<file path="config.mk">
export PLATFORM = asap7
export DESIGN_NAME = seq_arith_shifter
export DESIGN_NICKNAME = d
export VERILOG_FILES = /design/src/rtl/seq_arith_shifter.sv
export SDC_FILE = /design/constraint.sdc
export NUM_CORES = 1
export LEC_CHECK = 0
export ABC_AREA = 1
export BUFFER_PORTS_ARGS = -buffer_cell BUFx2_ASAP7_75t_R
export CORE_UTILIZATION = 45
export CORNER = TC
export DETAILED_ROUTE_END_ITERATION = 10
export PLACE_DENSITY = 0.77
export SKIP_LAST_GASP = 1
export SYNTH_ARGS = -nofsm -noshare
export SYNTH_HDL_FRONTEND = slang
export SYNTH_SLANG_ARGS = --single-unit
</file>
<file path="constraint.sdc">
# times in ps, capacitances in fF
create_clock -name clk -period 316 [get_ports clk]
set_input_delay 0 -clock clk [delete_from_list [all_inputs] [get_ports clk]]
set_output_delay 0 -clock clk [all_outputs]
set_load 1 [all_outputs]
</file>
<file path="src/rtl/seq_arith_shifter.sv">
// seq_arith_shifter
//   Multi-cycle arithmetic shift unit for the execute stage. Shifts one bit
//   position per clock: arithmetic right (sign fill) or left (zero fill).
//   The pipeline stalls while busy is high.
//
// Ports:
//   clk    in   system clock, rising edge
//   rst    in   synchronous active-high reset
//   start  in   request pulse, sampled only when not busy
//   A      in   operand, captured on accepted start
//   shamt  in   shift amount, captured on accepted start (>= WIDTH saturates)
//   dir    in   1 = arithmetic right, 0 = left; captured on accepted start
//   busy   out  operation in progress
//   done   out  one-cycle pulse, res valid from this cycle on
//   res    out  result, held until the next completed operation
//
// state   | meaning
// S_IDLE  | waiting for start
// S_SHIFT | one bit per edge until the count reaches zero, then latch res
// S_DONE  | done pulse; a start here is accepted like in S_IDLE
module seq_arith_shifter #(
  parameter int WIDTH = 32,
  parameter int CNTW  = 6
) (
  input  logic             clk,
  input  logic             rst,
  input  logic             start,
  input  logic [WIDTH-1:0] A,
  input  logic [31:0]      shamt,
  input  logic             dir,
  output logic             busy,
  output logic             done,
  output logic [WIDTH-1:0] res
);

  localparam logic [1:0] S_IDLE  = 2'd0;
  localparam logic [1:0] S_SHIFT = 2'd1;
  localparam logic [1:0] S_DONE  = 2'd2;

  logic [1:0]       state_q, state_d;
  logic [WIDTH-1:0] sh_q, sh_d;
  logic [CNTW-1:0]  cnt_q, cnt_d;
  logic             dir_q, dir_d;
  logic [WIDTH-1:0] res_q, res_d;
  logic [CNTW-1:0]  load_cnt;

  // Amounts of WIDTH or more all give the same result, so clamp to WIDTH.
  always_comb begin
    if (shamt >= 32'(WIDTH)) begin
      load_cnt = CNTW'(WIDTH);
    end else begin
      load_cnt = shamt[CNTW-1:0];
    end
  end

  always_comb begin
    state_d = state_q;
    sh_d    = sh_q;
    cnt_d   = cnt_q;
    dir_d   = dir_q;
    res_d   = res_q;
    case (state_q)
      S_IDLE, S_DONE: begin
        if (start) begin
          state_d = S_SHIFT;
          sh_d    = A;
          dir_d   = dir;
          cnt_d   = load_cnt;
        end else begin
          state_d = S_IDLE;
        end
      end
      S_SHIFT: begin
        if (cnt_q != '0) begin
          if (dir_q) begin
            sh_d = {sh_q[WIDTH-1], sh_q[WIDTH-1:1]};
          end else begin
            sh_d = {sh_q[WIDTH-2:0], 1'b0};
          end
          cnt_d = cnt_q - CNTW'(1);
        end else begin
          res_d   = sh_q;
          state_d = S_DONE;
        end
      end
      default: state_d = S_IDLE;
    endcase
  end

  always_ff @(posedge clk) begin
    if (rst) begin
      state_q <= S_IDLE;
      sh_q    <= '0;
      cnt_q   <= '0;
      dir_q   <= 1'b0;
      res_q   <= '0;
    end else begin
      state_q <= state_d;
      sh_q    <= sh_d;
      cnt_q   <= cnt_d;
      dir_q   <= dir_d;
      res_q   <= res_d;
    end
  end

  assign busy = (state_q == S_SHIFT);
  assign done = (state_q == S_DONE);
  assign res  = res_q;

endmodule

</file>
## Word level (Yosys, flattened, before mapping)

Index checks and enable logic that the tools add are counted.

- Reductions and logical operators: 8
- Mux-type cells: 11
- Shift-type cells: 0
- Bitwise operators: 1
- Add/sub/neg operators: 1
- Equality and inequality tests: 6
- Div/mod/pow operators: 0
- Multiply operators: 0
- Order comparisons: 1

Operators by type and width:

| kind | count |
|---|---|
| 2-to-1 mux 32 bit | 3 |
| one-hot mux 32 bit (2 select lines) | 1 |
| >= comparator 32 x 6 -> 1 bit (second input constant) | 1 |
| 2-to-1 mux 6 bit | 3 |
| one-hot mux 6 bit (2 select lines) | 1 |
| != test 2 bit (second input constant) | 3 |
| nonzero test 6 bit | 1 |
| subtractor 6 x 1 -> 6 bit (second input constant) | 1 |
| one-hot mux 2 bit (2 select lines) | 1 |
| AND reduction 2 bit | 2 |
| AND reduction 4 bit | 1 |
| AND reduction 3 bit | 1 |
| equality test 2 x 1 -> 1 bit (second input constant) | 1 |
| equality test 2 bit (second input constant) | 1 |
| zero test 2 bit | 1 |
| 2-to-1 mux 2 bit | 1 |
| != test 2 x 1 -> 1 bit (second input constant) | 1 |
| nonzero test 2 bit | 1 |
| OR reduction 2 bit | 1 |
| 2-to-1 mux 1 bit | 1 |
| NOT 1 bit | 1 |

- Latch bits: 0
- RAM bits: 0
- Memories: 0
- Memory bits (read-only): 0
- Register bits: 73

## Logic depth before layout (Yosys ltp)

Gate-level depths: netlist of the first run.

- Word-level depth: 4
- Depth in mapped cells: 9

## Least setup slack after synthesis of the first run

No wires, ideal clock.

- Path kind: register to register
- From: register cnt_q[0]
- To: register res_q[13], in the netlist res[13]
- Period minus slack after synthesis: 251.0 ps
- Cell stages (with the launch flop): 9
- Setup slack: 65.0 ps
- Required time: 298.5 ps
- Library setup time: 17.5 ps
- Data arrival time: 233.5 ps
- Path through: DFFHQNx1 NAND2x2 NOR2x2 NAND2x2 NOR2x2 NAND2x2 BUFx12f BUFx4f OA21x2

- Longest elaborated chain between the ends: 3

Ends and longest elaborated chain:

| item | RTL line | source |
|---|---|---|
| from (decl) | 42 | `logic [CNTW-1:0] cnt_q, cnt_d;` |
| from (signal assigned) | 100 | `cnt_q <= cnt_d;` |
| nonzero test 6 bit | 74 | `if (cnt_q != '0) begin` |
| NOT 1 bit (no line) | n/a |  |
| AND reduction 2 bit (no line) | n/a |  |
| to (signal assigned) | 102 | `res_q <= res_d;` |
| to (decl) | 44 | `logic [WIDTH-1:0] res_q, res_d;` |

Every way passes these cells.
A chain may end at the register's enable or synchronous reset.

## Worst setup path in the final report of the first run

- From: register cnt_q[0]
- To: register res_q[11], in the netlist res[11]

Same word-level chain as after synthesis.

==> results of run 1 <==
==> final cells by class <==
type	instances	area share, %
clock inverters	1	0.09584
flip-flops and latches	73	27.99
well taps	84	3.220
clock buffers	14	2.089
repair buffers	188	18.82
inverters	74	4.313
multi-input cells	326	43.47
==> cell usage in the layout, fill, tap and decap left out, types with 2 or more instances in the layout <==
master	n
AND2x2	11
AND3x1	2
AO21x1	38
AO22x1	24
AOI21x1	48
BUFx2	178
BUFx3	2
BUFx4	9
BUFx4f	4
BUFx6f	8
DFFHQNx1	73
INVx1	71
INVx2	3
NAND2x1	32
NAND2x2	5
NAND3x1	2
NOR2x1	80
NOR2x2	3
OA21x2	60
OAI21x1	19
==> registers in the layout, indices dropped and copies added (netlist names) <==
signal and count:
res 32, state_q 2, dir_q 1, cnt_q 6
sh_q 32
==> tightest hold or removal path, delay by kind of cell <==
family / cells / cell delay (ps)
AND/OR/NAND/NOR: 4 / 39
AO/OA/AOI/OAI: 2 / 25
buffers and inverters: 1 / 15
==> metal layers <==
metal / vias to the layer above / track usage (%) / wire (um)
M7: - / 0 / 0
M6: 0 / 0 / 0
M1: 1965 / - / -
M3: 236 / 15.09 / 539
M2: 2339 / 16.57 / 448
M5: 0 / 2.841 / 45
M4: 51 / 3.390 / 119
==> how the worst max path moves through the flow <==
stage	endpoint	slack, ps	cells after the start
final	res[11]	27	7
after detailed placement	sh_q[12]	38	7
after global routing	sh_q[17]	19	7
after CTS	cnt_q[3]	33	10
after floorplan	res[13]	65	8
after global placement	sh_q[9]	46	7
==> timing repair <==
item                                   CTS  global route
resized for setup                        0             0
hold buffers                            76             1
endpoints found under the hold margin   38             1
==> through the flow <==
| step | total power (uW) | area [um^2] | worst slack, ps |
|---|---|---|---|
| after floorplan | 603.6 | 61.40 | 65.04 |
| after global placement | 638.2 | 68.79 | 45.85 |
| after detailed placement | 642.6 | 68.79 | 38.00 |
| after CTS | 833.5 | 75.99 | 32.60 |
| after global routing | 858.1 | 76.06 | 19.16 |
| final | 829.7 | 76.06 | 27.23 |
==> power by group <==
part           internal (uW)  switching [uW]
clock network           88.6            93.9
logic                    134             145
registers                334            34.7
==> cell families after synthesis <==
logic type	Yosys count	synth area share (%)
flops	73	34.67
compound gates	190	33.48
simple gates	136	20.38
buf+inv	110	11.47
==> impl_metrics.py, run 1 <==
metrics = {
    "worst_setup_path": {
        "r2r-start": "cnt_q[0]",
        "cp-end-kind": "register",
        "startpoint_type": "register",
        "critPathLaunch": "cnt_q[0]",
        "crit_path_cell_trace": "NAND2x2 -> NOR2x2 -> NAND2x2 -> NOR2x2 -> NAND2x2 -> BUFx6f -> OA21x2",
        "r2r-end": "res[11]",
        "crit_required_ps": 367,
        "path_class": "register to register",
        "cpPeakStageDelay_ps": 71,
        "cp_max_fo": 45,
        "rrSetupSlack_ps": 27,
        "cp_common_cell": "NAND2x2",
        "reg2regPathDepth": 7,
        "critical_path_arrival_ps": 339,
        "crit_family": "simple AND/OR/NAND/NOR gates",
        "cp.buffers_inverters": 1,
        "cp_slowest_cell": "DFFHQNx1",
    },
    "synth": {
        "syn-cell-area_um2": 61.40,
        "synthTopCellsByArea": "DFFHQNx1 35%, NOR2x1 11%, OA21x2 10%, AOI21x1 9.1%, AO21x1 5.4%",
        "async_flop_share_pct": 0,
        "yosysMostFrequentCell": "NOR2x1",
        "yosysWarnings": 1,
        "yosysSeqAreaShare_pct": 34.67,
        "synth_cells": 509,
        "synth_fp_nets": 577,
        "synth_cell_types": 23,
        "syn_avg_cell_area_um2": 0.1206,
        "synth_seq_cells": 73,
        "netlist_top_cells_count": "80 x NOR2x1, 73 x DFFHQNx1, 72 x INVx1, 60 x OA21x2, 48 x AOI21x1",
        "synth_top_area_share_pct": 34.67,
        "yosys.area.top_type": "DFFHQNx1",
        "ys.flop_type": "DFFHQNx1",
    },
    "grt": {
        "grt_max_degree": 60,
        "grtUsageTotal_pct": 7.743,
        "overflow": 0,
        "grt_pass1_wl_um": 1960,
        "grt_pass1_vias": 4469,
    },
    "pwr": {
        "p_per_area_mw_per_mm2": 10910,
        "vdd_ir_drop_max_v": 0.003088,
        "p_leak_uw": 0.06482,
    },
    "floorplan": {
        "ioPinCount": 102,
        "core-area_um2": 131.7,
        "die_area_um2": 187.1,
        "die_h_um": 13.68,
        "fp.dieW_um": 13.68,
        "start_util_pct": 46.63,
        "fp-row-count": 42,
    },
    "clock_network": {
        "root_buffer": "BUFx4",
        "cts_sinks": 73,
        "cts_buffers": 9,
        "clkTransAtPathRegs_ps": 22,
        "cts_tree": "done",
        "cts_setup_buffers": 0,
        "h-tree-depth": 3,
        "clockBufferDepth": 2,
        "clk_latency_ps": 62,
    },
    "hold_path": {
        "whs_endpoint": "cnt_q[5]",
        "hold_depth": 7,
        "hold_start": "shamt[8]",
        "min_path_type": "input pin to register",
    },
    "finish": {
        "final_nets": 740,
        "post-route-util_pct": 57.77,
        "n_antenna_cell": 0,
        "drive_gt1_share_pct": 42.16,
        "stdcell_count": 760,
        "fillers": 680,
        "ff_latch_area_um2": 21.29,
        "multiInputGateArea_um2": 33.07,
        "area_delta_synth_final_pct": 23.89,
    },
    "timing": {
        "timing.slew.headroom_pct": 42.54,
        "hold_violations": 0,
        "holdWs_ps": 1.795,
        "period_share_pct": 91.38,
        "drv_slew": 0,
        "fin_skew_ps": 3.411,
        "setup_violations": 0,
        "fmax_ghz": 3.463,
        "period_needed_ps": 288.8,
        "setup_tns_ps": 0,
        "rsz0062_at_grt": "no",
        "tightest_slew_ps": 183.9,
    },
    "detailed_routing": {
        "drtIter0Drc": 35,
        "viasPerCell": 6.041,
        "drc": 0,
        "drtPass1Iterations": 4,
        "final_antenna_net_count": 0,
        "detailroute.via_count": 4591,
        "wl_um": 1152,
        "wire_per_inst_um": 1.516,
    },
    "placed_design": {
        "numPortBuffers": 101,
        "gp_congestion": 0.5171,
        "dp_cells": 668,
        "dp_hpwl_um": 840.9,
    },
    "outcome": {
        "status": "finished, final reports clean",
    },
    "job": {
        "cap_viol_max_count": 0,
    },
}
No activity file was read; power rests on OpenSTA's default activity.
==> run 2: changes to the inputs <==
--- a/config.mk
+++ b/config.mk
@@ -11,4 +11,5 @@
 export CORNER = TC
 export DETAILED_ROUTE_END_ITERATION = 10
+export GPL_TIMING_DRIVEN = 0
 export PLACE_DENSITY = 0.77
 export SKIP_LAST_GASP = 1
==> constraint.sdc (replaced) <==
# times in ps, capacitances in fF
create_clock -name clk -period 316 [get_ports clk]
set_input_delay 79 -clock clk [delete_from_list [all_inputs] [get_ports clk]]
set_output_delay 79 -clock clk [all_outputs]
set_load 1 [all_outputs]
==> impl_metrics.py, run 2 (synthesized netlist as in run 1, its figures left out) <==
metrics = {
    "worst_setup_path": {
        "critical_path_arrival_ps": 224,
        "startpoint_type": "register",
        "cp_max_fo": 19,
        "crit_required_ps": 237,
        "cpPeakStageDelay_ps": 60,
        "crit_path_cell_trace": "INVx2 -> NAND2x2 -> INVx3 -> BUFx2",
        "cp.buffers_inverters": 3,
        "crit_family": "buffers and inverters",
        "path_class": "register to output port",
        "cp_slowest_cell": "DFFHQNx1",
        "cp-end-kind": "output port",
    },
    "timing": {
        "setup_tns_ps": 0,
        "setup_slack_ps": 13.41,
        "rsz0062_at_grt": "no",
        "setup_violations": 0,
        "tightest_slew_ps": 62.53,
        "holdWs_ps": 36.35,
        "period_needed_ps": 302.6,
        "hold_violations": 0,
        "period_share_pct": 95.76,
        "drv_slew": 0,
        "timing.slew.headroom_pct": 80.46,
        "fin_skew_ps": 3.726,
        "fmax_ghz": 3.305,
    },
    "pwr": {
        "p_per_area_mw_per_mm2": 11900,
        "comb_power_share_pct": 32.3,
        "clockPowerShare_pct": 25.4,
        "p_leak_uw": 0.06383,
        "p_sw_uw": 281.6,
        "finalPower_uw": 871.2,
        "vdd_ir_drop_max_v": 0.003214,
        "intPower_uw": 589.5,
        "p_seq_share_pct": 42.3,
        "sw_frac_of_total_pct": 32.32,
    },
    "grt": {
        "grtUsageTotal_pct": 8.261,
        "grt_max_degree": 20,
        "overflow": 0,
        "grt_pass1_vias": 4349,
        "grt_pass1_wl_um": 2026,
    },
    "clock_network": {
        "cts_sinks": 73,
        "clockBufferDepth": 2,
        "root_buffer": "BUFx4",
        "clk_latency_ps": 63,
        "cts_buffers": 9,
        "cts_tree": "done",
        "ctsHoldBuffers": 0,
        "clkTransAtPathRegs_ps": 23,
        "h-tree-depth": 3,
        "cts_setup_buffers": 0,
    },
    "floorplan": {
        "core-area_um2": 131.7,
        "fp-row-count": 42,
        "ioPinCount": 102,
        "die_h_um": 13.68,
        "start_util_pct": 46.63,
        "die_area_um2": 187.1,
        "fp.dieW_um": 13.68,
    },
    "job": {
        "cap_viol_max_count": 0,
    },
    "detailed_routing": {
        "drtPass1Iterations": 3,
        "drtIter0Drc": 19,
        "final_antenna_net_count": 0,
        "drc": 0,
        "wire_per_inst_um": 1.753,
        "wl_um": 1241,
        "viasPerCell": 6.251,
        "detailroute.via_count": 4426,
    },
    "finish": {
        "n_antenna_cell": 0,
        "final_nets": 687,
        "fin_area_um2": 73.22,
        "final_common_cell": "BUFx2",
        "drive_gt1_share_pct": 37.18,
        "final_cell_mix": "116 x BUFx2, 80 x NOR2x1, 73 x DFFHQNx1",
        "area_delta_synth_final_pct": 19.26,
        "fillers": 713,
    },
    "placed_design": {
        "post-place-ws_ps": 46.58,
        "place_area_um2": 71.14,
        "dp_hpwl_um": 978.9,
        "numPortBuffers": 100,
        "gp_congestion": 0.5356,
    },
    "hold_path": {
        "min_path_type": "input pin to register",
    },
    "outcome": {
        "status": "finished, final reports clean",
    },
}
==> run 2: cell types whose count changed in the layout (fill, tap and decap cells not counted), moves of 2 or more <==
| cell | before | now |
|---|---|---|
| BUFx12f | 0 | 3 |
| BUFx2 | 178 | 116 |
| BUFx3 | 2 | 8 |
| BUFx4 | 9 | 11 |
| BUFx6f | 8 | 5 |
| INVx2 | 3 | 1 |
| INVx3 | 1 | 3 |
==> run 2: repair_timing <==
action,in CTS,in global routing
resized for setup,0,1
endpoints found under the hold margin,0,0
endpoints found under the setup margin,1,1
==> run 2: power groups by stage <==
| stage | registers [uW] | clock network [uW] | logic, uW |
|---|---|---|---|
| after floorplan | 376 | 0 | 227 |
| after global placement | 379 | 0 | 280 |
| after detailed placement | 381 | 0 | 282 |
| after CTS | 369 | 223 | 283 |
| after global routing | 371 | 231 | 296 |
| final | 369 | 221 | 281 |
==> run 2: tightest hold or removal path, stage by stage <==
cell and delay [ps]:
BUFx2 16, AOI21x1 11, AOI21x1 9
==> run 2: area by class of cell <==
class | instances | area (um^2) | area share (%)
buffer | 35 | 3.703 | 5.058
clock inverter | 2 | 0.1458 | 0.1991
tap | 84 | 2.449 | 3.345
timing repair buffer | 100 | 7.290 | 9.956
inverter | 74 | 3.281 | 4.480
sequential | 73 | 21.29 | 29.07
multi-input combinational | 326 | 33.07 | 45.16
clock buffer | 14 | 1.997 | 2.728
==> run 2: per-stage QoR <==
step,std cells,utilization (%)
floorplan,509,-
global placement,693,54.03
global route,708,55.61
CTS,708,55.60
finish,708,55.61
detailed placement,693,54.03
==> run 2: path summary, 6_finish.rpt <==
kind,startpoint,endpoint,cells after the start,slack (ps)
worst max-delay path,state_q[0],busy,4,13
worst min-delay path,shamt[1],cnt_q[1],3,36
worst max register to register,cnt_q[0],res[13],8,44
worst min register to register,sh_q[0],sh_q[0],1,54
==> run 2: metal layers <==
metal | GRT usage (%) | vias up | wire (um)
M2 | 17.89 | 2293 | 485
M6 | 0 | 0 | 0
M1 | - | 1860 | -
M5 | 2.624 | 0 | 42
M7 | 0 | - | 0
M3 | 16.40 | 226 | 589
M4 | 3.369 | 47 | 124
==> run 3: changes to the inputs <==
MAX_ROUTING_LAYER = M5   (was unset)
REMOVE_ABC_BUFFERS = 1   (was unset)
==> impl_metrics.py, run 3 (synthesized netlist as in run 1, its figures left out) <==
metrics = {
    "outcome": {
        "status": "finished, final reports clean",
    },
    "pwr": {
        "sw_frac_of_total_pct": 33.24,
        "comb_power_share_pct": 32.6,
        "p_seq_share_pct": 44.7,
        "vdd_ir_drop_max_v": 0.003153,
        "p_per_area_mw_per_mm2": 11600,
        "p_sw_uw": 276.4,
        "p_leak_uw": 0.06065,
        "clockPowerShare_pct": 22.7,
        "intPower_uw": 555.2,
    },
    "worst_setup_path": {
        "cp.buffers_inverters": 4,
        "r2r-end": "res[10]",
        "cpPeakStageDelay_ps": 59,
        "critical_path_arrival_ps": 227,
        "endpoint": "busy",
        "crit_family": "buffers and inverters",
        "startpoint_type": "register",
        "cp_slowest_cell": "DFFHQNx1",
        "r2r-start": "cnt_q[0]",
        "rrSetupSlack_ps": 12,
        "path_class": "register to output port",
        "crit_required_ps": 237,
        "cp-end-kind": "output port",
        "cp_max_fo": 37,
        "reg2regPathDepth": 6,
        "critPathLaunch": "state_q[0]",
        "crit_path_cell_trace": "INVx2 -> NAND2x2 -> BUFx6f -> CKINVDCx10 -> BUFx2",
        "crit_cells": 5,
    },
    "timing": {
        "drv_slew": 0,
        "period_needed_ps": 306.3,
        "setup_violations": 0,
        "rsz0062_at_grt": "yes",
        "hold_violations": 0,
        "timing.slew.headroom_pct": 31.25,
        "tightest_slew_ps": 220.0,
        "fin_skew_ps": 3.680,
        "fmax_ghz": 3.265,
        "period_share_pct": 96.94,
    },
    "finish": {
        "post-route-util_pct": 54.44,
        "final_nets": 668,
        "fin_area_um2": 71.68,
        "area_delta_synth_final_pct": 16.74,
        "fillers": 691,
        "ff_latch_area_um2": 21.32,
        "n_antenna_cell": 0,
        "drive_gt1_share_pct": 35.54,
        "final_common_cell": "BUFx2",
        "final_cell_mix": "103 x BUFx2, 80 x NOR2x1, 71 x DFFHQNx1",
        "multiInputGateArea_um2": 33.53,
    },
    "clock_network": {
        "clkTransAtPathRegs_ps": 22,
        "root_buffer": "BUFx4",
        "ctsHoldBuffers": 0,
        "cts_tree": "done",
        "clk_latency_ps": 62,
        "cts_buffers": 9,
        "h-tree-depth": 3,
        "cts_sinks": 73,
        "clockBufferDepth": 2,
    },
    "placed_design": {
        "gp_congestion": 0.5693,
        "numPortBuffers": 101,
        "place_area_um2": 68.53,
        "dp_hpwl_um": 784.9,
    },
    "detailed_routing": {
        "final_antenna_net_count": 0,
        "drtIter0Drc": 57,
        "drc": 0,
        "drtPass1Iterations": 3,
        "wire_per_inst_um": 1.745,
        "viasPerCell": 6.313,
        "detailroute.via_count": 4350,
        "wl_um": 1202,
    },
    "grt": {
        "grtUsageTotal_pct": 10.29,
        "overflow": 0,
        "grt_max_degree": 61,
        "grt_pass1_wl_um": 1943,
        "grt_pass1_vias": 4269,
    },
    "floorplan": {
        "fp-row-count": 42,
        "die_h_um": 13.68,
        "fp.dieW_um": 13.68,
        "start_util_pct": 46.63,
        "core-area_um2": 131.7,
        "die_area_um2": 187.1,
        "ioPinCount": 102,
    },
    "job": {
        "cap_viol_max_count": 0,
    },
    "hold_path": {
        "min_path_type": "input pin to register",
    },
}
[run 3: cell count changes in the layout (fill, tap and decap cells not counted), sizes merged]
cell     delta
BUF        -22
CKINVDC     +1
INV         -2
NAND2       +4
[run 3: what timing repair did]
item                                    4_1_cts  5_1_grt
setup buffers                                 6        0
resized for setup                            11        3
gates cloned                                  4        0
endpoints found under the setup margin       74       21
pin swaps                                     2        0
[run 3: worst min path at each step]
stage / depth (start not counted) / end / start
6_report: 2 / dir_q / dir
5_1_grt: 2 / dir_q / dir
4_1_cts: 3 / cnt_q[0] / shamt[0]
3_5_place_dp: 1 / sh_q[0] / sh_q[0]
3_3_place_gp: 1 / sh_q[0] / sh_q[0]
2_1_floorplan: 1 / sh_q[0] / sh_q[0]
[run 3: worst reg2reg max path: stages, from the launching register on]
cell and delay (ps):
DFFHQNx1 71, NAND2x2 27, NOR2x2 24, NAND2x2 22, NOR2x2 28, NAND2x2 70
OA21x2 50
[run 3: layout make-up]
type | count | share of cell area (%)
clock inverters | 1 | 0.1017
well taps | 84 | 3.417
multi-input cells | 330 | 46.79
clock buffers | 15 | 2.319
flip-flops and latches | 73 | 29.74
inverters | 74 | 5.024
repair buffers | 112 | 12.61
[run 3: per-stage QoR]
| stage | cells | hold WS, ps | TNS [ps] | worst slack, ps | total power (uW) |
|---|---|---|---|---|---|
| final | 689 | 36.39 | 0 | 9.677 | 831.6 |
| after global routing | 689 | 33.11 | -2.399 | -1.124 | 861.6 |
| after CTS | 689 | 36.35 | -157.7 | -12.01 | 836.6 |
| after detailed placement | 663 | 53.64 | -8919 | -189.5 | 647.4 |
| after global placement | 658 | 53.38 | -14912 | -336.6 | 640.3 |
| after floorplan | 473 | 51.62 | -8913 | -230.0 | 580.2 |
[run 3: power groups by stage]
stage	Clock (uW)	Sequential, uW	Combinational, uW
6_report	189	372	271
5_1_grt	200	375	287
4_1_cts	191	372	274
3_5_place_dp	0	382	265
3_3_place_gp	0	381	259
2_1_floorplan	0	378	202
[run 3: metal layers]
| layer | vias up | wire length (um) | global-route usage, % |
|---|---|---|---|
| M2 | 2259 | 509 | 18.02 |
| M7 | - | 0 | - |
| M5 | 0 | 41 | 2.754 |
| M3 | 218 | 559 | 15.49 |
| M4 | 47 | 92 | 2.309 |
| M1 | 1826 | - | - |
| M6 | 0 | 0 | - |
